File: src/rtl/reg_bus_ctrl_pkg.sv
// Shared types and defaults for the 74LS173 bus sequencer: command opcodes,
// FSM states and the latched command record.
package reg_bus_pkg;

    localparam int W_DEF    = 4;
    localparam int NREG_DEF = 4;

    typedef enum logic [1:0] {
        OP_LOAD  = 2'b00,
        OP_MOVE  = 2'b01,
        OP_READ  = 2'b10,
        OP_CLEAR = 2'b11
    } op_e;

    typedef enum logic [2:0] {
        S_IDLE,
        S_DRIVE,
        S_WRITE,
        S_CLEAR,
        S_DONE
    } state_e;

    typedef struct packed {
        op_e        op;
        logic [1:0] src;
        logic [1:0] dst;
    } cmd_t;

endpackage

File: src/rtl/reg_bus_ctrl_if.sv
// Command-side handshake of the register bus sequencer: one strobed command
// in, busy/done status and read-out data back.
interface reg_bus_ctrl_if #(
    parameter int W = reg_bus_pkg::W_DEF
) ();
    import reg_bus_pkg::*;

    logic         req;
    op_e          op;
    logic [1:0]   src;
    logic [1:0]   dst;
    logic [W-1:0] din;
    logic         busy;
    logic         done;
    logic [W-1:0] dout;
    logic         dout_valid;

    modport master (
        output req, op, src, dst, din,
        input  busy, done, dout, dout_valid
    );

    modport slave (
        input  req, op, src, dst, din,
        output busy, done, dout, dout_valid
    );

endinterface

File: src/rtl/reg_bus_ctrl_sel_dec.sv
// Index-plus-enable decoder producing one active-low 2-bit control pair per
// register; an index with no matching register leaves every pair inactive.
module reg_sel_dec #(
    parameter int NREG = 4
) (
    input  logic              en,
    input  logic [1:0]        idx,
    output logic [2*NREG-1:0] field
);

    always_comb begin
        // NOTE: default assigned before the loop so every bit is written on every path; otherwise a latch is inferred.
        field = '1;
        for (int i = 0; i < NREG; i++) begin
            if (en && idx == 2'(i)) field[2*i +: 2] = 2'b00;
        end
    end

endmodule

File: src/rtl/reg_bus_ctrl.sv
// Single-transfer sequencer for a bank of 74LS173 registers on one shared bus.
// All outputs are registered from the next-state decode so they change only at clock edges.
module reg_bus_ctrl
    import reg_bus_pkg::*;
#(
    parameter int NREG = NREG_DEF,
    parameter int W    = W_DEF
) (
    input  logic              clk,
    input  logic              clr,
    reg_bus_ctrl_if.slave     cmd,
    output logic [2*NREG-1:0] reg_g,
    output logic [2*NREG-1:0] reg_mn,
    output logic [NREG-1:0]   reg_clr,
    output logic [W-1:0]      bus_d,
    input  logic [W-1:0]      bus_q
);

    state_e            state, state_nxt;
    cmd_t              cmd_q, cmd_nxt;
    logic [W-1:0]      bus_d_nxt;
    logic [NREG-1:0]   clr_nxt;
    logic [2*NREG-1:0] g_nxt, mn_nxt;

    always_ff @(posedge clk) begin
        // NOTE: sequential state uses non-blocking assignments so every flop samples pre-edge values.
        if (clr) state <= S_IDLE;
        else     state <= state_nxt;
    end

    always_comb begin
        state_nxt = state;
        cmd_nxt   = cmd_q;
        bus_d_nxt = bus_d;
        clr_nxt   = '0;

        unique case (state)
            S_IDLE: begin
                if (cmd.req) begin
                    cmd_nxt.op  = cmd.op;
                    cmd_nxt.src = cmd.src;
                    cmd_nxt.dst = cmd.dst;
                    unique case (cmd.op)
                        OP_LOAD:          state_nxt = S_WRITE;
                        OP_MOVE, OP_READ: state_nxt = S_DRIVE;
                        default:          state_nxt = S_CLEAR;
                    endcase
                end
            end
            S_DRIVE:          state_nxt = (cmd_q.op == OP_READ) ? S_DONE : S_WRITE;
            S_WRITE, S_CLEAR: state_nxt = S_DONE;
            default:          state_nxt = S_IDLE;
        endcase

        // bus_d doubles as the MOVE hold register: it captures bus_q on the
        // same edge that ends DRIVE, and holds din for a LOAD.
        if (state_nxt == S_WRITE) bus_d_nxt = (state == S_IDLE) ? cmd.din : bus_q;

        for (int i = 0; i < NREG; i++) begin
            clr_nxt[i] = (state_nxt == S_CLEAR) && (cmd_nxt.dst == 2'(i));
        end
    end

    reg_sel_dec #(.NREG(NREG)) u_g_dec (
        .en    (state_nxt == S_WRITE),
        .idx   (cmd_nxt.dst),
        .field (g_nxt)
    );

    reg_sel_dec #(.NREG(NREG)) u_mn_dec (
        .en    (state_nxt == S_DRIVE),
        .idx   (cmd_nxt.src),
        .field (mn_nxt)
    );

    always_ff @(posedge clk) begin
        if (clr) begin
            cmd_q          <= '0;
            bus_d          <= '0;
            reg_g          <= '1;
            reg_mn         <= '1;
            reg_clr        <= '0;
            cmd.busy       <= 1'b0;
            cmd.done       <= 1'b0;
            cmd.dout       <= '0;
            cmd.dout_valid <= 1'b0;
        end else begin
            cmd_q          <= cmd_nxt;
            bus_d          <= bus_d_nxt;
            reg_g          <= g_nxt;
            reg_mn         <= mn_nxt;
            reg_clr        <= clr_nxt;
            cmd.busy       <= (state_nxt != S_IDLE);
            cmd.done       <= (state_nxt == S_DONE);
            cmd.dout_valid <= (state_nxt == S_DONE) && (cmd_q.op == OP_READ);
            if (state == S_DRIVE && cmd_q.op == OP_READ) cmd.dout <= bus_q;
        end
    end

endmodule

File: src/flat_wrapper.sv
// flat-port wrapper written by rule: the top's interface ports become plain ports
module reg_bus_ctrl_flat import reg_bus_pkg::*;
#(
    parameter int NREG = NREG_DEF,
    parameter int W    = W_DEF
)
  (clk, clr, reg_g, reg_mn, reg_clr, bus_d, bus_q, cmd_req, cmd_op, cmd_src, cmd_dst, cmd_din, cmd_busy, cmd_done, cmd_dout, cmd_dout_valid);
  reg_bus_ctrl_if #(.W(W)) cmd_i ();
  input  logic clk;
  input  logic clr;
  output logic [2*NREG-1:0] reg_g;
  output logic [2*NREG-1:0] reg_mn;
  output logic [NREG-1:0] reg_clr;
  output logic [W-1:0] bus_d;
  input  logic [W-1:0] bus_q;
  input wire logic [$bits(cmd_i.req)-1:0] cmd_req;
  input wire logic [$bits(cmd_i.op)-1:0] cmd_op;
  input wire logic [$bits(cmd_i.src)-1:0] cmd_src;
  input wire logic [$bits(cmd_i.dst)-1:0] cmd_dst;
  input wire logic [$bits(cmd_i.din)-1:0] cmd_din;
  output wire logic [$bits(cmd_i.busy)-1:0] cmd_busy;
  output wire logic [$bits(cmd_i.done)-1:0] cmd_done;
  output wire logic [$bits(cmd_i.dout)-1:0] cmd_dout;
  output wire logic [$bits(cmd_i.dout_valid)-1:0] cmd_dout_valid;
  assign cmd_i.req = cmd_req;
  assign cmd_i.op = cmd_op;
  assign cmd_i.src = cmd_src;
  assign cmd_i.dst = cmd_dst;
  assign cmd_i.din = cmd_din;
  assign cmd_busy = cmd_i.busy;
  assign cmd_done = cmd_i.done;
  assign cmd_dout = cmd_i.dout;
  assign cmd_dout_valid = cmd_i.dout_valid;
  reg_bus_ctrl #(.NREG(NREG), .W(W)) u_core (.clk(clk), .clr(clr), .cmd(cmd_i), .reg_g(reg_g), .reg_mn(reg_mn), .reg_clr(reg_clr), .bus_d(bus_d), .bus_q(bus_q));
endmodule
File: config.mk
export PLATFORM = asap7
export DESIGN_NAME = reg_bus_ctrl_flat
export DESIGN_NICKNAME = d
export VERILOG_FILES = /design/src/rtl/reg_bus_ctrl_pkg.sv /design/src/rtl/reg_bus_ctrl_if.sv /design/src/rtl/reg_bus_ctrl_sel_dec.sv /design/src/rtl/reg_bus_ctrl.sv /design/src/flat_wrapper.sv
export SDC_FILE = /design/constraint.sdc
export NUM_CORES = 1
export LEC_CHECK = 0
export BUFFER_PORTS_ARGS = -buffer_cell BUFx2_ASAP7_75t_R
export CAP_MARGIN = 10
export CELL_PAD_IN_SITES_DETAIL_PLACEMENT = 0
export CELL_PAD_IN_SITES_GLOBAL_PLACEMENT = 2
export CORE_ASPECT_RATIO = 0.6
export CORE_MARGIN = 1.2
export CORE_UTILIZATION = 33
export CORNER = BC
export DETAILED_ROUTE_END_ITERATION = 8
export PLACE_DENSITY = 0.86
export SETUP_SLACK_MARGIN = 40.0
export SKIP_LAST_GASP = 1
export SYNTH_ARGS = -nofsm -noshare
export SYNTH_HDL_FRONTEND = slang
export SYNTH_HIERARCHICAL = 1
export SYNTH_MINIMUM_KEEP_SIZE = 0
export SYNTH_SLANG_ARGS = --single-unit
File: constraint.sdc
# times in ps, capacitances in fF
create_clock -name clk -period 210 [get_ports clk]
set_input_delay 10.5 -clock clk [delete_from_list [all_inputs] [get_ports clk]]
set_output_delay 10.5 -clock clk [all_outputs]
set_load 2 [all_outputs]
File: asap7_excerpts/config.mk
# From asap7/config.mk (excerpt)
# The design's config.mk overrides what is set with ?=.
export DONT_USE_CELLS          = *x1p*_ASAP7* *xp*_ASAP7*
export DONT_USE_CELLS          += SDF* ICG*
export MIN_ROUTING_LAYER       ?= M2
export MIN_CLK_ROUTING_LAYER   ?= M4
export MAX_ROUTING_LAYER       ?= M7
File: asap7_excerpts/tech.lef
# From asap7/lef/asap7_tech_1x_201209.lef (excerpt)
LAYER M2
  TYPE ROUTING ;
  DIRECTION HORIZONTAL ;
  WIDTH 0.018 ;
  PITCH 0.045 0.036 ;
END M2
LAYER M3
  TYPE ROUTING ;
  DIRECTION VERTICAL ;
  PITCH 0.036 ;
  WIDTH 0.018 ;
END M3
LAYER M4
  TYPE ROUTING ;
  DIRECTION HORIZONTAL ;
  PITCH 0.048 ;
  WIDTH 0.024 ;
END M4
LAYER M5
  TYPE ROUTING ;
  DIRECTION VERTICAL ;
  PITCH 0.048 ;
  WIDTH 0.024 ;
END M5
LAYER M6
  TYPE ROUTING ;
  DIRECTION HORIZONTAL ;
  PITCH 0.064 ;
  WIDTH 0.032 ;
END M6
LAYER M7
  TYPE ROUTING ;
  DIRECTION VERTICAL ;
  PITCH 0.064 ;
  WIDTH 0.032 ;
  TYPE ROUTING ;
  DIRECTION VERTICAL ;
END M7
# From asap7/lef/asap7sc7p5t_28_R_1x_220121a.lef (excerpt)
SITE asap7sc7p5t
  CLASS CORE ;
  SIZE 0.054 BY 0.270 ;
END asap7sc7p5t
File: asap7_excerpts/setRC.tcl
# From asap7/setRC.tcl (excerpt)
# Resistance in kohm and capacitance in fF, per um of wire. Final timing uses extracted values instead.
set_layer_rc -layer M2 -resistance 4.62311E-02 -capacitance 1.84542E-01
set_layer_rc -layer M3 -resistance 3.63251E-02 -capacitance 1.53955E-01
set_layer_rc -layer M4 -resistance 2.03083E-02 -capacitance 1.89434E-01
set_layer_rc -layer M5 -resistance 1.93005E-02 -capacitance 1.71593E-01
set_layer_rc -layer M6 -resistance 1.18619E-02 -capacitance 1.76146E-01
set_layer_rc -layer M7 -resistance 1.25311E-02 -capacitance 1.47030E-01
set_wire_rc -signal -resistance 3.23151E-02 -capacitance 1.73323E-01
set_wire_rc -clock -resistance 5.13971E-02 -capacitance 1.44549E-01
File: asap7_excerpts/cells.lib
/* Parts of the Liberty data used for synthesis and timing (excerpt, values as in the source).
   Cells: for some kinds of gate, the type with the most total area after synthesis (run 1). It also
   covers part of the worst setup path after layout (run 1). Some of that path's arcs have their
   delay table, in full. Further tables are examples, with their first few index points only. Units
   and nominal conditions, the same in each file, are given once. Other cells, attributes and tables
   are omitted. */
/* asap7/lib/NLDM/asap7sc7p5t_INVBUF_RVT_FF_nldm_220122.lib.gz */
library (asap7sc7p5t_INVBUF_RVT_FF_nldm_211120) {
  delay_model : table_lookup;
  capacitive_load_unit (1,ff);
  leakage_power_unit : "1pW";
  time_unit : "1ps";
  voltage_unit : "1V";
  nom_temperature : 0;
  nom_voltage : 0.77;
  operating_conditions (PVT_0P77V_0C) {
    process : 1;
    temperature : 0;
    voltage : 0.77;
  }
  cell (INVx1_ASAP7_75t_R) {
    area : 0.04374;
    leakage_power () {
      value : 32.6162;
    }
    pin (Y) {
      direction : output;
      function : "!A";
      max_capacitance : 46.08;
    }
    pin (A) {
      direction : input;
      capacitance : 0.683716;
    }
  }
}
/* asap7/lib/NLDM/asap7sc7p5t_OA_RVT_FF_nldm_211120.lib.gz */
library (asap7sc7p5t_OA_RVT_FF_nldm_211120) {
  cell (OA211x2_ASAP7_75t_R) {
    area : 0.11664;
    leakage_power () {
      value : 109.87;
    }
    pin (Y) {
      direction : output;
      function : "(A1 * B * C) + (A2 * B * C)";
      max_capacitance : 92.16;
    }
    pin (A1) {
      direction : input;
      capacitance : 0.541166;
    }
    pin (A2) {
      direction : input;
      capacitance : 0.570419;
    }
    pin (B) {
      direction : input;
      capacitance : 0.437017;
    }
    pin (C) {
      direction : input;
      capacitance : 0.447261;
    }
  }
}
/* asap7/lib/NLDM/asap7sc7p5t_SIMPLE_RVT_FF_nldm_211120.lib.gz */
library (asap7sc7p5t_SIMPLE_RVT_FF_nldm_250407) {
  lu_table_template (delay_template_7x7) {
    variable_1 : input_net_transition;
    variable_2 : total_output_net_capacitance;
  }
  cell (OR2x2_ASAP7_75t_R) {
    area : 0.08748;
    cell_leakage_power : 106.799;
    leakage_power () {
      value : 106.799;
    }
    pin (Y) {
      direction : output;
      function : "(A) + (B)";
      max_capacitance : 92.16;
    }
    pin (A) {
      direction : input;
      capacitance : 0.574119;
    }
    pin (B) {
      direction : input;
      capacitance : 0.572042;
    }
  }
  cell (OR3x2_ASAP7_75t_R) {
    area : 0.10206;
    pin (Y) {
      direction : output;
      function : "(A) + (B) + (C)";
      max_capacitance : 92.16;
      timing () {
        related_pin : "B";
        timing_sense : positive_unate;
        timing_type : combinational;
        cell_fall (delay_template_7x7) {
          index_1 ("5, 10, 20, 40, 80, 160, 320");
          index_2 ("1.44, 2.88, 5.76, 11.52, 23.04, 46.08, 92.16");
          values ( \
            "23.9023, 26.8267, 31.5432, 39.4717, 53.6361, 80.7003, 134.334", \
            "24.965, 27.8852, 32.607, 40.5387, 54.7085, 81.7863, 135.418", \
            "27.2098, 30.1221, 34.8466, 42.7785, 56.9524, 84.0419, 137.67", \
            "31.377, 34.3458, 39.1263, 47.0778, 61.2802, 88.3873, 141.991", \
            "37.87, 40.9262, 45.8467, 53.9963, 68.4202, 95.6369, 149.232", \
            "48.1023, 51.3454, 56.4928, 64.7899, 79.3269, 106.657, 160.408", \
            "64.4479, 68.0027, 73.5497, 82.2485, 97.0238, 124.364, 178.1" \
          );
        }
      }
    }
    pin (A) {
      direction : input;
      capacitance : 0.654571;
    }
    pin (B) {
      direction : input;
      capacitance : 0.613134;
    }
    pin (C) {
      direction : input;
      capacitance : 0.643408;
    }
  }
}
/* asap7/lib/NLDM/asap7sc7p5t_SEQ_RVT_FF_nldm_220123.lib */
library (asap7sc7p5t_SEQ_RVT_FF_nldm_220123) {
  lu_table_template (delay_template_7x7) {
    variable_1 : input_net_transition;
    variable_2 : total_output_net_capacitance;
  }
  power_lut_template (passive_power_template_7x1) {
    variable_1 : input_transition_time;
  }
  cell (DFFHQNx1_ASAP7_75t_R) {
    area : 0.2916;
    leakage_power () {
      value : 150.698;
    }
    pin (QN) {
      direction : output;
      function : "IQN";
      max_capacitance : 46.08;
      timing () {
        related_pin : "CLK";
        timing_sense : non_unate;
        timing_type : rising_edge;
        cell_rise (delay_template_7x7) {
          index_1 ("5, 10, 20, 40, 80, 160, 320");
          index_2 ("0.72, 1.44, 2.88, 5.76, 11.52, 23.04, 46.08");
          values ( \
            "33.7549, 37.0862, 42.5329, 51.6495, 67.6078, 98.0141, 158.312", \
            "35.3278, 38.6193, 44.0722, 53.2093, 69.1807, 99.5755, 159.863", \
            "37.8917, 41.225, 46.6707, 55.7888, 71.7458, 102.15, 162.447", \
            "41.5975, 44.9369, 50.3807, 59.4977, 75.4545, 105.863, 166.15", \
            "46.4214, 49.7606, 55.2055, 64.3239, 80.2705, 110.691, 170.977", \
            "52.6827, 56.0193, 61.4665, 70.5944, 86.5556, 116.977, 177.287", \
            "60.1412, 63.481, 68.9239, 78.0464, 94.0076, 124.42, 184.711" \
          );
        }
      }
    }
    pin (CLK) {
      direction : input;
      capacitance : 0.52201;
      internal_power () {
        when : "(!D * !QN)";
        fall_power (passive_power_template_7x1) {
          index_1 ("5, 10, 20");
          values ( \
            "0.729938, 0.724046, 0.718802" \
          );
        }
      }
    }
    pin (D) {
      direction : input;
      capacitance : 0.62135;
    }
    ff (IQN,IQNN) {
      clocked_on : "CLK";
      next_state : "!D";
    }
  }
}
# After elaboration in Yosys (flattened, before gate mapping)
# Cells that the tools add are included.
[classes]
eq_ne = 16
muxes = 15
n_reduce_logical = 22
[op_table]
columns = ["cell", "count"]
rows = [
  ["2-bit two-way mux", 8],
  ["1-bit logical AND", 14],
  ["2-bit == test, second input constant", 6],
  ["3-bit by 2-bit == test with 1-bit output, second input constant", 4],
  ["4-bit two-way mux", 3],
  ["3-bit one-hot mux with 3 select lines", 1],
  ["2-bit by 1-bit == test with 1-bit output, second input constant", 3],
  ["3-bit by 1-bit == test with 1-bit output, second input constant", 2],
  ["2-bit zero test", 3],
  ["3-bit two-way mux", 2],
  ["2-bit one-hot mux with 2 select lines", 1],
  ["2-bit OR reduction", 2],
  ["3-bit == test, second input constant", 1],
  ["3-bit zero test", 1],
  ["3-bit nonzero test", 1],
  ["2-bit AND reduction", 1],
]
[totals]
regBits = 40
input_bits = 17
output_inout_bits = 31
wordCells = 65

# Longest topological paths before layout
# Gate-level depths: netlist (run 1).
[depth]
depth_word = 8
ltp_mapped = 10
ltp_nobuf = 7

# Cells and area by module
# Netlist (run 1), hierarchy kept.
[modules_own_cells]
columns = ["module", "n_inst", "cells_per_inst", "area_per_inst_um2", "seq_area_each_um2"]
rows = [
  ["reg_bus_ctrl", 1, 168, 22.395, 11.372],
  ["reg_sel_dec", 2, 12, 0.889, 0.000],
]

# Least setup slack after synthesis (run 1)
# No wires, ideal clock.
[synth_path]
path_type = "register to register"
start = "register u_core.state[0]"
end = "register u_core.reg_g[1]"
setup_ps = 7.0
arrival_time_ps = 195.7
required_ps = 203.0
slack_ps = 7.3
stages_incl_launch_ff = 11
path_buffers = 3
period_less_slack_ps = 202.7
cell_sequence = "DFFHQNx1 > BUFx6f > AND4x2 > BUFx6f > AND3x4 > NOR2x2 > INVx1 > INVx2 > OR3x2 > BUFx2 > OR2x2"
[synth_between]
elab_chain_len = 6
[synth_rtl]
columns = ["element", "line_no", "rtl"]
rows = [
  ["from (decl)", "reg_bus_ctrl.sv:19", "state_e state, state_nxt;"],
  ["from (signal assigned)", "reg_bus_ctrl.sv:28", "else state <= state_nxt;"],
  ["3-bit by 2-bit == test with 1-bit output", "reg_bus_ctrl.sv:37", "unique case (state)"],
  ["2-bit OR reduction", "reg_bus_ctrl.sv:37", ""],
  ["3-bit one-hot mux with 3 select lines", "reg_bus_ctrl.sv:37", ""],
  ["3-bit by 2-bit == test with 1-bit output", "reg_bus_ctrl.sv:65", ".en (state_nxt == S_WRITE),"],
  ["1-bit logical AND (*)", "reg_bus_ctrl_sel_dec.sv:15", "if (en && idx == 2'(i)) field[2*i +: 2] = 2'b00;"],
  ["2-bit two-way mux (*)", "reg_bus_ctrl_sel_dec.sv:15", ""],
  ["via u_core.g_nxt[1]", "reg_bus_ctrl.sv:23", "logic [2*NREG-1:0] g_nxt, mn_nxt;"],
  ["to (signal assigned)", "reg_bus_ctrl.sv:90", "reg_g <= g_nxt;"],
  ["to (decl)", "reg_bus_ctrl.sv:12", "output logic [2*NREG-1:0] reg_g,"],
]
# Mark *: on every way through the listed nets, which the timed path passes. The rest lies on a longest branch.
# A chain may end at the register's enable or synchronous reset.

# The excerpt's cells in the synthesized netlist (run 1)
[synth_cells_by_type]
columns = ["cell_type", "count", "area_um2"]
rows = [
  ["DFFHQNx1", 39, 11.372],
  ["INVx1", 45, 1.968],
  ["OR2x2", 17, 1.487],
  ["OA211x2", 12, 1.400],
  ["OR3x2", 6, 0.612],
  ["other types (22)", 73, 7.334],
  ["all cells", 192, 24.174],
]

# Worst setup path after layout (run 1), arc by arc
# With extracted wires. A load is pins plus wire; the timer also models wire resistance, so a delay can differ from the table's value at that load.
[layout_path_start]
path_type = "register to register"
launch_clock_arrival_ps = 41.3
[layout_path_arcs]
columns = ["cell_type", "arc", "edges", "wire_delay_in_ps", "input_transition_ps", "fanout", "load_fF", "cell_delay_ps"]
rows = [
  ["DFFHQNx1", "CLK->QN", "rise->rise", 0.0, 18.0, 3, 2.91, 46.1],
  ["AND4x2", "D->Y", "rise->rise", 0.4, 26.4, 3, 4.15, 34.0],
  ["BUFx6f", "A->Y", "rise->rise", 0.3, 21.0, 7, 7.43, 17.6],
  ["NOR2x2", "B->Y", "rise->fall", 1.2, 12.3, 1, 0.67, 6.5],
  ["AO21x2", "B->Y", "fall->fall", 0.0, 9.7, 5, 4.35, 23.5],
  ["OR3x2", "B->Y", "fall->fall", 0.6, 16.2, 2, 1.52, 26.5],
  ["OR2x2", "B->Y", "fall->fall", 0.2, 10.3, 1, 0.76, 16.6],
]
[layout_capture]
arrival_time_ps = 214.9
required_ps = 250.2
slack_ps = 35.3

==> qor.txt, run 1 <==
Setup crit start kind - flip-flop
Slew Viols, Final - 0
Synth top cells by count - INVx1, DFFHQNx1, OR2x2
Reg2Reg Setup Slack - 35 ps
FF-to-FF End - u_core/reg_mn[0]
Min-Delay Endpoint - u_core/cmd.dout[1]
PortBufs - 47
hold crit path type - input port to flip-flop
die area - 121.4 sq um
clk root buf - BUFx4
Netlist cell types - 27
post-route setup slack - 35.31 ps
fill cell count - 366
Rel. slew slack - 0.7523
fraction of layout cells with a size suffix above 1 - 0.5765
pin count of the biggest net entering global routing - 19
Mapped Avg Cell Area - 0.1259 sq um
Clock Skews - 2.444 ps
worst slew pin tran - 79.28 ps
Post-Place Setup Slack - 22.57 ps
Crit path required time - 250 ps
top-count cell post-synth - INVx1
syn_nets - 209
Boundary Pins - 48
Final Util - 0.4468
Die H - 9.029 um
Max Cap Viol - 0
VDD IR-drop max - 0.007737 V
outcome - complete, no violations
Worst R2R Start - u_core/state[2]
area grow syn2layout - 25.81%
synthesized area - 24.17 sq um
final hold slack - 0.8750 ps
drt drc - 0
fin crit share - 0.8319
sequential cell area - 11.39 sq um
Multi-input gate area - 9.098 sq um
first-pass GRT wire length - 727 um
DRT iter0 DRCs - 17
routed len/inst - 1.492 um
Initial Utilization - 0.3551
FF+latch count, synth - 39
Tot GR Track Use - 0.04793
Synth top area share - 0.4704
RSZ-0062 raised after global routing - true
number of H-tree levels - 2
core area - 68.07 sq um
Yosys top cell by area - DFFHQNx1
Synth async-reset ratio - 0
vias in the first global route - 1587
Clock Pin Slew Worst Setup and Hold Paths - 18 ps
hold path start - bus_q[1]
post-route ant nets - 0
nets@finish - 272
YS warnings - 35
Syn Inst Count - 192
Site Rows - 23
CTS tree - done
crit path DAT - 215 ps
post-detail-place hpwl - 327.1 um
CTS buffer count - 5
Leakage - 21.11 nW
fmax - 5724 MHz
Avg Vias per Cell - 5.375
DR pass1 iterations - 2
Tmin final - 174.7 ps
FF-to-FF path depth - 6
total wire length - 449 um
Worst Hold Path Cells - 3
Setup Viol. Count Final - 0
buffer depth of the longest clock path - 2
Setup crit end kind - flip-flop
Vias - 1618
sequential share of the synthesized area - 0.4704
Hold Vio Cnt, Final - 0
GP Congestion - 0.5433
Synth Flop Type - DFFHQNx1
crit path max fanout - 7
Total Neg Setup Slack - 0 ps
pwr dens - 20790 nW/um^2
Clock Latency Late Sink - 41 ps
number of diodes - 0
Num Clock Sinks - 39
GRT Residual Overflow - 0
critical path class - flip-flop to flip-flop
Synth area leaders - DFFHQNx1, INVx1, OR2x2
Die X - 13.45 um
[report_power, final]
| group | leakage [nW] | internal (mW) | switching [mW] | total [mW] |
|---|---|---|---|---|
| Combinational | 14.6 | 0.0718 | 0.0623 | 0.134 |
| Sequential | 5.80 | 0.301 | 0.00661 | 0.307 |
| Clock | 0.696 | 0.101 | 0.0904 | 0.191 |
| Total | 21.1 | 0.473 | 0.159 | 0.632 |
[repair_timing]
| item | 4_1_cts | 5_1_grt |
|---|---|---|
| setup buffers | 6 | 0 |
| pin swaps | 8 | 3 |
| endpoints found under the setup margin | 16 | 21 |
| gates resized for setup | 6 | 3 |
| endpoints found under the hold margin | 12 | 1 |
| hold buffers | 15 | 1 |
[flip-flops by register name (all words and copies together) (netlist names)]
name	flops
u_core/reg_g	8
u_core/reg_mn	8
u_core/cmd_q	6
u_core/bus_d	4
u_core/cmd.dout	4
u_core/reg_clr	4
u_core/state	3
u_core/cmd.busy	1
u_core/cmd.dout_valid	1
[routing by layer]
| metal | wire [um] | global-route usage | vias to the layer above |
|---|---|---|---|
| M7 | 0 | 0 | - |
| M6 | 0 | 0 | 0 |
| M5 | 25 | 0.02021 | 0 |
| M4 | 52 | 0.02588 | 32 |
| M3 | 174 | 0.07551 | 102 |
| M2 | 197 | 0.1152 | 780 |
| M1 | - | - | 704 |
[cells in the final DEF (no fill, tap or decap)]
cell	n
NAND2x1	7
AND4x2	5
AND3x4	1
INVx3	1
AND3x1	6
NOR2x2	3
XOR2x2	1
AO21x1	5
OR2x2	17
INVx2	4
OA21x2	2
AND5x1	1
OA211x2	12
AO21x2	4
AND2x4	3
BUFx3	7
BUFx12	1
MAJx2	1
BUFx6f	2
INVx1	44
OR3x2	6
OR5x2	1
DFFHQNx1	38
AND2x2	5
BUFx2	63
XNOR2x2	1
DFFHQNx2	1
OR3x1	4
NOR2x1	3
BUFx4	5
BUFx4f	1
[cells by family (layout without fill, tap and decap cells)]
kind of cell	Yosys count	count (layout)	synth area share
buffers and inverters	65	128	0.1616
AND/OR/NAND/NOR	62	62	0.2485
flip-flops	39	39	0.4704
AO/OA/AOI/OAI	23	23	0.1007
XOR/XNOR	2	2	0.01327
adder cells (fa/ha/maj)	1	1	0.005428
[layout make-up]
| type | count | share of cell area |
|---|---|---|
| multi-input cells | 88 | 0.2991 |
| flip-flops and latches | 39 | 0.3744 |
| repair buffers | 72 | 0.1807 |
| well taps | 46 | 0.04410 |
| clock buffers | 7 | 0.02828 |
| inverters | 49 | 0.07335 |
[how the worst max path moves through the flow]
stage | from | endpoint | cells past startpoint | slack [ps]
after floorplan | u_core/state[0] | u_core/reg_g[1] | 10 | 11
after global placement | u_core/state[1] | u_core/reg_mn[6] | 7 | 25
after detailed placement | u_core/state[1] | u_core/reg_mn[7] | 7 | 23
after CTS | u_core/state[2] | u_core/reg_mn[0] | 6 | 37
after global routing | u_core/state[1] | u_core/reg_g[6] | 7 | 31
final | u_core/state[2] | u_core/reg_mn[0] | 6 | 35
[stage by stage]
step / instances / total power, mW / area, sq um
floorplan: 192 / 0.4202 / 24.33
global placement: 272 / 0.4346 / 27.59
detailed placement: 272 / 0.4344 / 27.59
CTS: 300 / 0.6330 / 30.21
global route: 301 / 0.6506 / 30.41
finish: 301 / 0.6323 / 30.41
[critical path: stages, from the launching register on]
cell      delay (ps)
DFFHQNx1          46
AND4x2            34
BUFx6f            18
NOR2x2             6
AO21x2            24
OR3x2             26
OR2x2             17
Power figures use the tool's default switching activity.
==> run 2, diff against run 1 <==
==> constraint.sdc (replaced) <==
# times in ps, capacitances in fF
create_clock -name clk -period 180 [get_ports clk]
set_input_delay 9 -clock clk [delete_from_list [all_inputs] [get_ports clk]]
set_output_delay 9 -clock clk [all_outputs]
set_load 2 [all_outputs]
==> run 2 against run 1 <==
Utilization up 2.4 points; clock skew down 0.55 ps; sequential power up 17%; total power up 18%; global-route usage about the same; first-iteration DRC count rose to 2.9 times the previous value; worst hold slack better by 0.71 ps; setup slack worse by 27 ps; maximum frequency up 1.8%; sequential share of layout area down 2.0 points; sequential cell count unchanged; cell area up 5.4%; largest power group unchanged.
==> qor.txt, run 2 (synthesis gave the netlist of run 1 again) <==
cell area after layout - 32.05 sq um (was 30.41 sq um)
Boundary Pins - 48 (unchanged)
Final Util - 0.4708 (was 0.4468)
FF-to-FF path depth - 6 (unchanged)
nets@finish - 285 (was 272)
Clock Pin Slew Worst Setup and Hold Paths - 17 ps (was 18 ps)
routed len/inst - 1.489 um (was 1.492 um)
VDD IR-drop max - 0.009640 V (was 0.007737 V)
DR pass1 iterations - 3 (was 2)
most frequent cells in the layout - BUFx2, INVx1, DFFHQNx1 (unchanged)
Crit path required time - 220 ps (was 250 ps)
fin crit share - 0.9533 (was 0.8319)
Initial Utilization - 0.3551 (unchanged)
RSZ-0062 raised after global routing - true (unchanged)
Setup crit end kind - flip-flop (unchanged)
pwr dens - 23230 nW/um^2 (was 20790 nW/um^2)
vias in the first global route - 1610 (was 1587)
Die H - 9.029 um (unchanged)
outcome - complete, no violations (unchanged)
final hold slack - 1.581 ps (was 0.8750 ps)
Tot GR Track Use - 0.04751 (was 0.04793)
number of H-tree levels - 2 (unchanged)
total wire length - 469 um (was 449 um)
Clock Latency Late Sink - 41 ps (about the same)
Tmin final - 171.6 ps (was 174.7 ps)
fraction of layout cells with a size suffix above 1 - 0.6022 (was 0.5765)
critical path class - flip-flop to flip-flop (unchanged)
die area - 121.4 sq um (unchanged)
PortBufs - 47 (unchanged)
Setup crit start kind - flip-flop (unchanged)
Slowest-stage cell, CP - DFFHQNx1 (unchanged)
Slew Viols, Final - 0 (unchanged)
post-detail-place hpwl - 326.5 um (was 327.1 um)
clk root buf - BUFx4 (unchanged)
Max Cap Viol - 0 (unchanged)
Power Total - 0.7445 mW (was 0.6323 mW)
worst slew pin tran - 81.31 ps (was 79.28 ps)
fmax - 5828 MHz (was 5724 MHz)
core area - 68.07 sq um (unchanged)
first-pass GRT wire length - 718 um (was 727 um)
Setup Viol. Count Final - 0 (unchanged)
pin count of the biggest net entering global routing - 19 (unchanged)
Hold Vio Cnt, Final - 0 (unchanged)
crit path DAT - 212 ps (was 215 ps)
drt drc - 0 (unchanged)
buffer depth of the longest clock path - 2 (unchanged)
post-route ant nets - 0 (unchanged)
Die X - 13.45 um (unchanged)
Reg2Reg Setup Slack - 8 ps (was 35 ps)
critical path, cell by cell - AND4x2, BUFx6f, NOR2x2, AO21x2, OR3x2, OR2x2 (unchanged)
area grow syn2layout - 32.57% (was 25.81%)
Top Registers - u_core/reg_g x8, u_core/reg_mn x8, u_core/cmd_q x6 (unchanged)
Rel. slew slack - 0.7459 (was 0.7523)
Worst Hold Path Cells - 3 (unchanged)
GP Congestion - 0.5296 (was 0.5433)
Num Clock Sinks - 39 (unchanged)
hold crit path type - input port to flip-flop (unchanged)
Crit path largest cell delay - 41 ps (was 46 ps)
crit path max fanout - 5 (was 7)
placed instance area - 28.36 sq um (was 27.59 sq um)
Leakage - 22.86 nW (was 21.11 nW)
CTS buffer count - 5 (unchanged)
Clock Skews - 1.897 ps (was 2.444 ps)
Total Neg Setup Slack - 0 ps (unchanged)
number of diodes - 0 (unchanged)
GRT Residual Overflow - 0 (unchanged)
CTS tree - done (unchanged)
most common cell after layout, fill and taps aside - BUFx2 (unchanged)
Vias - 1695 (was 1618)
Site Rows - 23 (unchanged)
DRT iter0 DRCs - 49 (was 17)
Avg Vias per Cell - 5.381 (was 5.375)
-- run 2: changes by cell type in the layout (fill, tap and decap cells not counted), moves of 2 or more --
cell	change
BUFx2	+3
BUFx3	+3
BUFx6f	+7
INVx1	-2
-- run 2: metal layers --
metal	GRT usage	vias up	wire length, um
M7	0	-	0
M6	0	0	0
M5	0.03368	0	39
M4	0.02130	36	43
M3	0.06682	93	171
M2	0.1157	831	215
M1	-	735	-
-- run 2: critical path: cells and delay by family (launching register included) --
kind | cells | cell delay [ps]
simple gates | 4 | 85
flops | 1 | 41
compound gates | 1 | 24
buf+inv | 1 | 18
-- run 2: metrics by stage --
stage               std cells  setup WS (ps)
finish                    315          8.401
global route              315          2.005
CTS                       310          10.55
detailed placement        280          5.568
global placement          280          6.828
floorplan                 192         -18.96
-- run 2: where the power goes --
| group | leakage (nW) | switching, mW | total [mW] | internal, mW |
|---|---|---|---|---|
| sequential | 5.75 | 0.00763 | 0.358 | 0.350 |
| clock | 0.598 | 0.108 | 0.208 | 0.100 |
| combinational | 16.5 | 0.0792 | 0.178 | 0.0987 |
-- run 2: cell type report --
class                   instances  area, sq um
fillers                       350        36.03
flip-flops and latches         39        11.37
multi-input cells              89        9.273
repair buffers                 84        6.926
inverters                      49        2.318
well taps                      46        1.341
clock buffers                   8       0.8165
-- run 2: what timing repair did --
item,CTS,global route
resized for setup,6,16
hold buffers,18,1
gates cloned,1,0
endpoints found under the hold margin,12,1
pin swaps,14,12
endpoints found under the setup margin,35,36
setup buffers,3,4
-- run 2: final timing paths --
| kind | from | endpoint |
|---|---|---|
| worst max-delay path | u_core/state[1] | u_core/reg_mn[0] |
| worst min register to register | u_core/cmd_q[4] | u_core/cmd.dout_valid |
| worst max register to register | u_core/state[1] | u_core/reg_mn[0] |
| worst min-delay path | cmd_op[1] | u_core/state[0] |
==> run 3, diff against run 2 <==
--- a/config.mk
+++ b/config.mk
@@ -11,10 +11,11 @@
 export CELL_PAD_IN_SITES_GLOBAL_PLACEMENT = 2
 export CORE_ASPECT_RATIO = 0.6
 export CORE_MARGIN = 1.2
-export CORE_UTILIZATION = 33
+export CORE_UTILIZATION = 34
 export CORNER = BC
+export CTS_BUF_LIST = BUFx4_ASAP7_75t_R BUFx8_ASAP7_75t_R
 export DETAILED_ROUTE_END_ITERATION = 8
-export PLACE_DENSITY = 0.86
+export PLACE_DENSITY = 0.88
 export SETUP_SLACK_MARGIN = 40.0
 export SKIP_LAST_GASP = 1
 export SYNTH_ARGS = -nofsm -noshare
==> run 3 against run 2 <==
Non-clock buffer count decreased by 2; critical endpoint is now u_core/reg_g[3]; maximum frequency decreased by 1.9%; highest routed layer unchanged; utilization about the same.
==> qor.txt, run 3 (synthesis gave the netlist of run 1 again) <==
fraction of layout cells with a size suffix above 1 - 0.5955 (was 0.6022)
most frequent cells in the layout - BUFx2, INVx1, DFFHQNx1 (unchanged)
area grow syn2layout - 30.70% (was 32.57%)
Power Total - 0.7290 mW (was 0.7445 mW)
Final Util - 0.4711 (was 0.4708)
PortBufs - 47 (unchanged)
FF-to-FF path depth - 6 (unchanged)
critical path class - flip-flop to flip-flop (unchanged)
first-pass GRT wire length - 694 um (was 718 um)
nets@finish - 283 (was 285)
crit path DAT - 214 ps (was 212 ps)
buffer depth of the longest clock path - 2 (unchanged)
outcome - complete, no violations (unchanged)
Die X - 13.29 um (was 13.45 um)
post-route setup slack - 5.100 ps (was 8.401 ps)
core area - 67.07 sq um (was 68.07 sq um)
Tmin final - 174.9 ps (was 171.6 ps)
fin crit share - 0.9717 (was 0.9533)
Worst Hold Path Cells - 3 (unchanged)
crit path max fanout - 5 (unchanged)
routed len/inst - 1.447 um (was 1.489 um)
VDD IR-drop max - 0.009642 V (was 0.009640 V)
Hold Vio Cnt, Final - 0 (unchanged)
# placed instances - 278 (was 280)
placed instance area - 28.18 sq um (was 28.36 sq um)
Die H - 8.931 um (was 9.029 um)
Clock Latency Late Sink - 41 ps (about the same)
Vias - 1647 (was 1695)
pwr dens - 23070 nW/um^2 (was 23230 nW/um^2)
most common cell after layout, fill and taps aside - BUFx2 (unchanged)
Tot GR Track Use - 0.04629 (was 0.04751)
FF-to-FF End - u_core/reg_g[3] (was u_core/reg_mn[0])
pin count of the biggest net entering global routing - 19 (unchanged)
RSZ-0062 raised after global routing - true (unchanged)
Setup crit end kind - flip-flop (unchanged)
Setup Viol. Count Final - 0 (unchanged)
total wire length - 453 um (was 469 um)
CTS tree - done (unchanged)
post-detail-place hpwl - 316.7 um (was 326.5 um)
die area - 118.6 sq um (was 121.4 sq um)
hold crit path type - input port to flip-flop (unchanged)
hold path start - cmd_src[1] (was cmd_op[1])
Min-Delay Endpoint - u_core/cmd_q[3] (was u_core/state[0])
Num Clock Sinks - 39 (unchanged)
worst slew pin tran - 79.54 ps (was 81.31 ps)
Clock Pin Slew Worst Setup and Hold Paths - 17 ps (about the same)
Boundary Pins - 48 (unchanged)
Leakage - 22.33 nW (was 22.86 nW)
final std cells w/o fill - 313 (was 315)
Initial Utilization - 0.3604 (was 0.3551)
Top Registers - u_core/reg_g x8, u_core/reg_mn x8, u_core/cmd_q x6 (unchanged)
drt drc - 0 (unchanged)
Avg Vias per Cell - 5.262 (was 5.381)
Crit path required time - 219 ps (was 220 ps)
Post-Place Setup Slack - 1.865 ps (was 5.568 ps)
CTS buffer count - 5 (unchanged)
vias in the first global route - 1557 (was 1610)
number of H-tree levels - 2 (unchanged)
cell area after layout - 31.59 sq um (was 32.05 sq um)
Slew Viols, Final - 0 (unchanged)
Reg2Reg Setup Slack - 5 ps (was 8 ps)
fmax - 5718 MHz (was 5828 MHz)
clk root buf - BUFx4 (unchanged)
number of diodes - 0 (unchanged)
Site Rows - 23 (unchanged)
Clock Skews - 2.184 ps (was 1.897 ps)
Rel. slew slack - 0.7514 (was 0.7459)
GP Congestion - 0.5512 (was 0.5296)
DRT iter0 DRCs - 43 (was 49)
DR pass1 iterations - 3 (unchanged)
Setup crit start kind - flip-flop (unchanged)
post-route ant nets - 0 (unchanged)
GRT Residual Overflow - 0 (unchanged)
Max Cap Viol - 0 (unchanged)
Worst R2R Start - u_core/state[1] (unchanged)
-- run 3: changes by cell type in the layout (fill, tap and decap cells not counted), sizes merged --
| cell | change |
|---|---|
| BUF | -3 |
| INV | +1 |
-- run 3: layout make-up --
type	instances	area, sq um
sequential	39	11.37
fill	342	35.47
tap	46	1.341
inverter	49	2.274
clock buffer	7	0.7144
multi-input combinational	89	9.273
timing repair buffer	82	6.561
clock inverter	1	0.05832
-- run 3: how the worst max path moves through the flow --
stage / depth (start not counted) / startpoint / to
6_report: 6 / u_core/state[1] / u_core/reg_g[3]
3_5_place_dp: 7 / u_core/state[1] / u_core/reg_g[6]
3_3_place_gp: 7 / u_core/state[1] / u_core/reg_g[6]
4_1_cts: 8 / u_core/state[1] / u_core/reg_g[1]
2_1_floorplan: 10 / u_core/state[0] / u_core/reg_g[1]
5_1_grt: 7 / u_core/state[1] / u_core/reg_g[6]
-- run 3: repair_timing --
item,4_1_cts,5_1_grt
endpoints found under the hold margin,25,2
hold buffers,17,3
pin swaps,11,10
cloned,0,1
setup buffers,4,2
setup endpoints to repair,34,36
resized for setup,4,11
-- run 3: metrics by stage --
stage / setup TNS [ps] / hold slack, ps
detailed placement: 0 / 27.20
global route: -0.3542 / 2.118
global placement: 0 / 27.15
finish: 0 / 1.937
floorplan: -121.2 / 9.818
CTS: 0 / 0.07657
-- run 3: power by group --
group	switching, mW	total [mW]	internal, mW
Clock	0.107	0.201	0.0946
Combinational	0.0762	0.169	0.0930
Sequential	0.00817	0.359	0.350
Total	0.191	0.729	0.538
-- run 3: per-layer routing --
layer	GRT usage	up-vias	wire [um]
M4	0.02343	32	45
M7	0	-	0
M1	-	731	-
M2	0.1080	797	201
M6	0	0	0
M5	0.02291	0	24
M3	0.07502	87	182
-- run 3: worst max-delay path, cell delays in order, from the launching register on --
cell and delay (ps):
DFFHQNx1 45, AND4x2 36, BUFx6f 18, NOR2x2 6, AO21x2 24, OR3x2 26, OR2x2 16
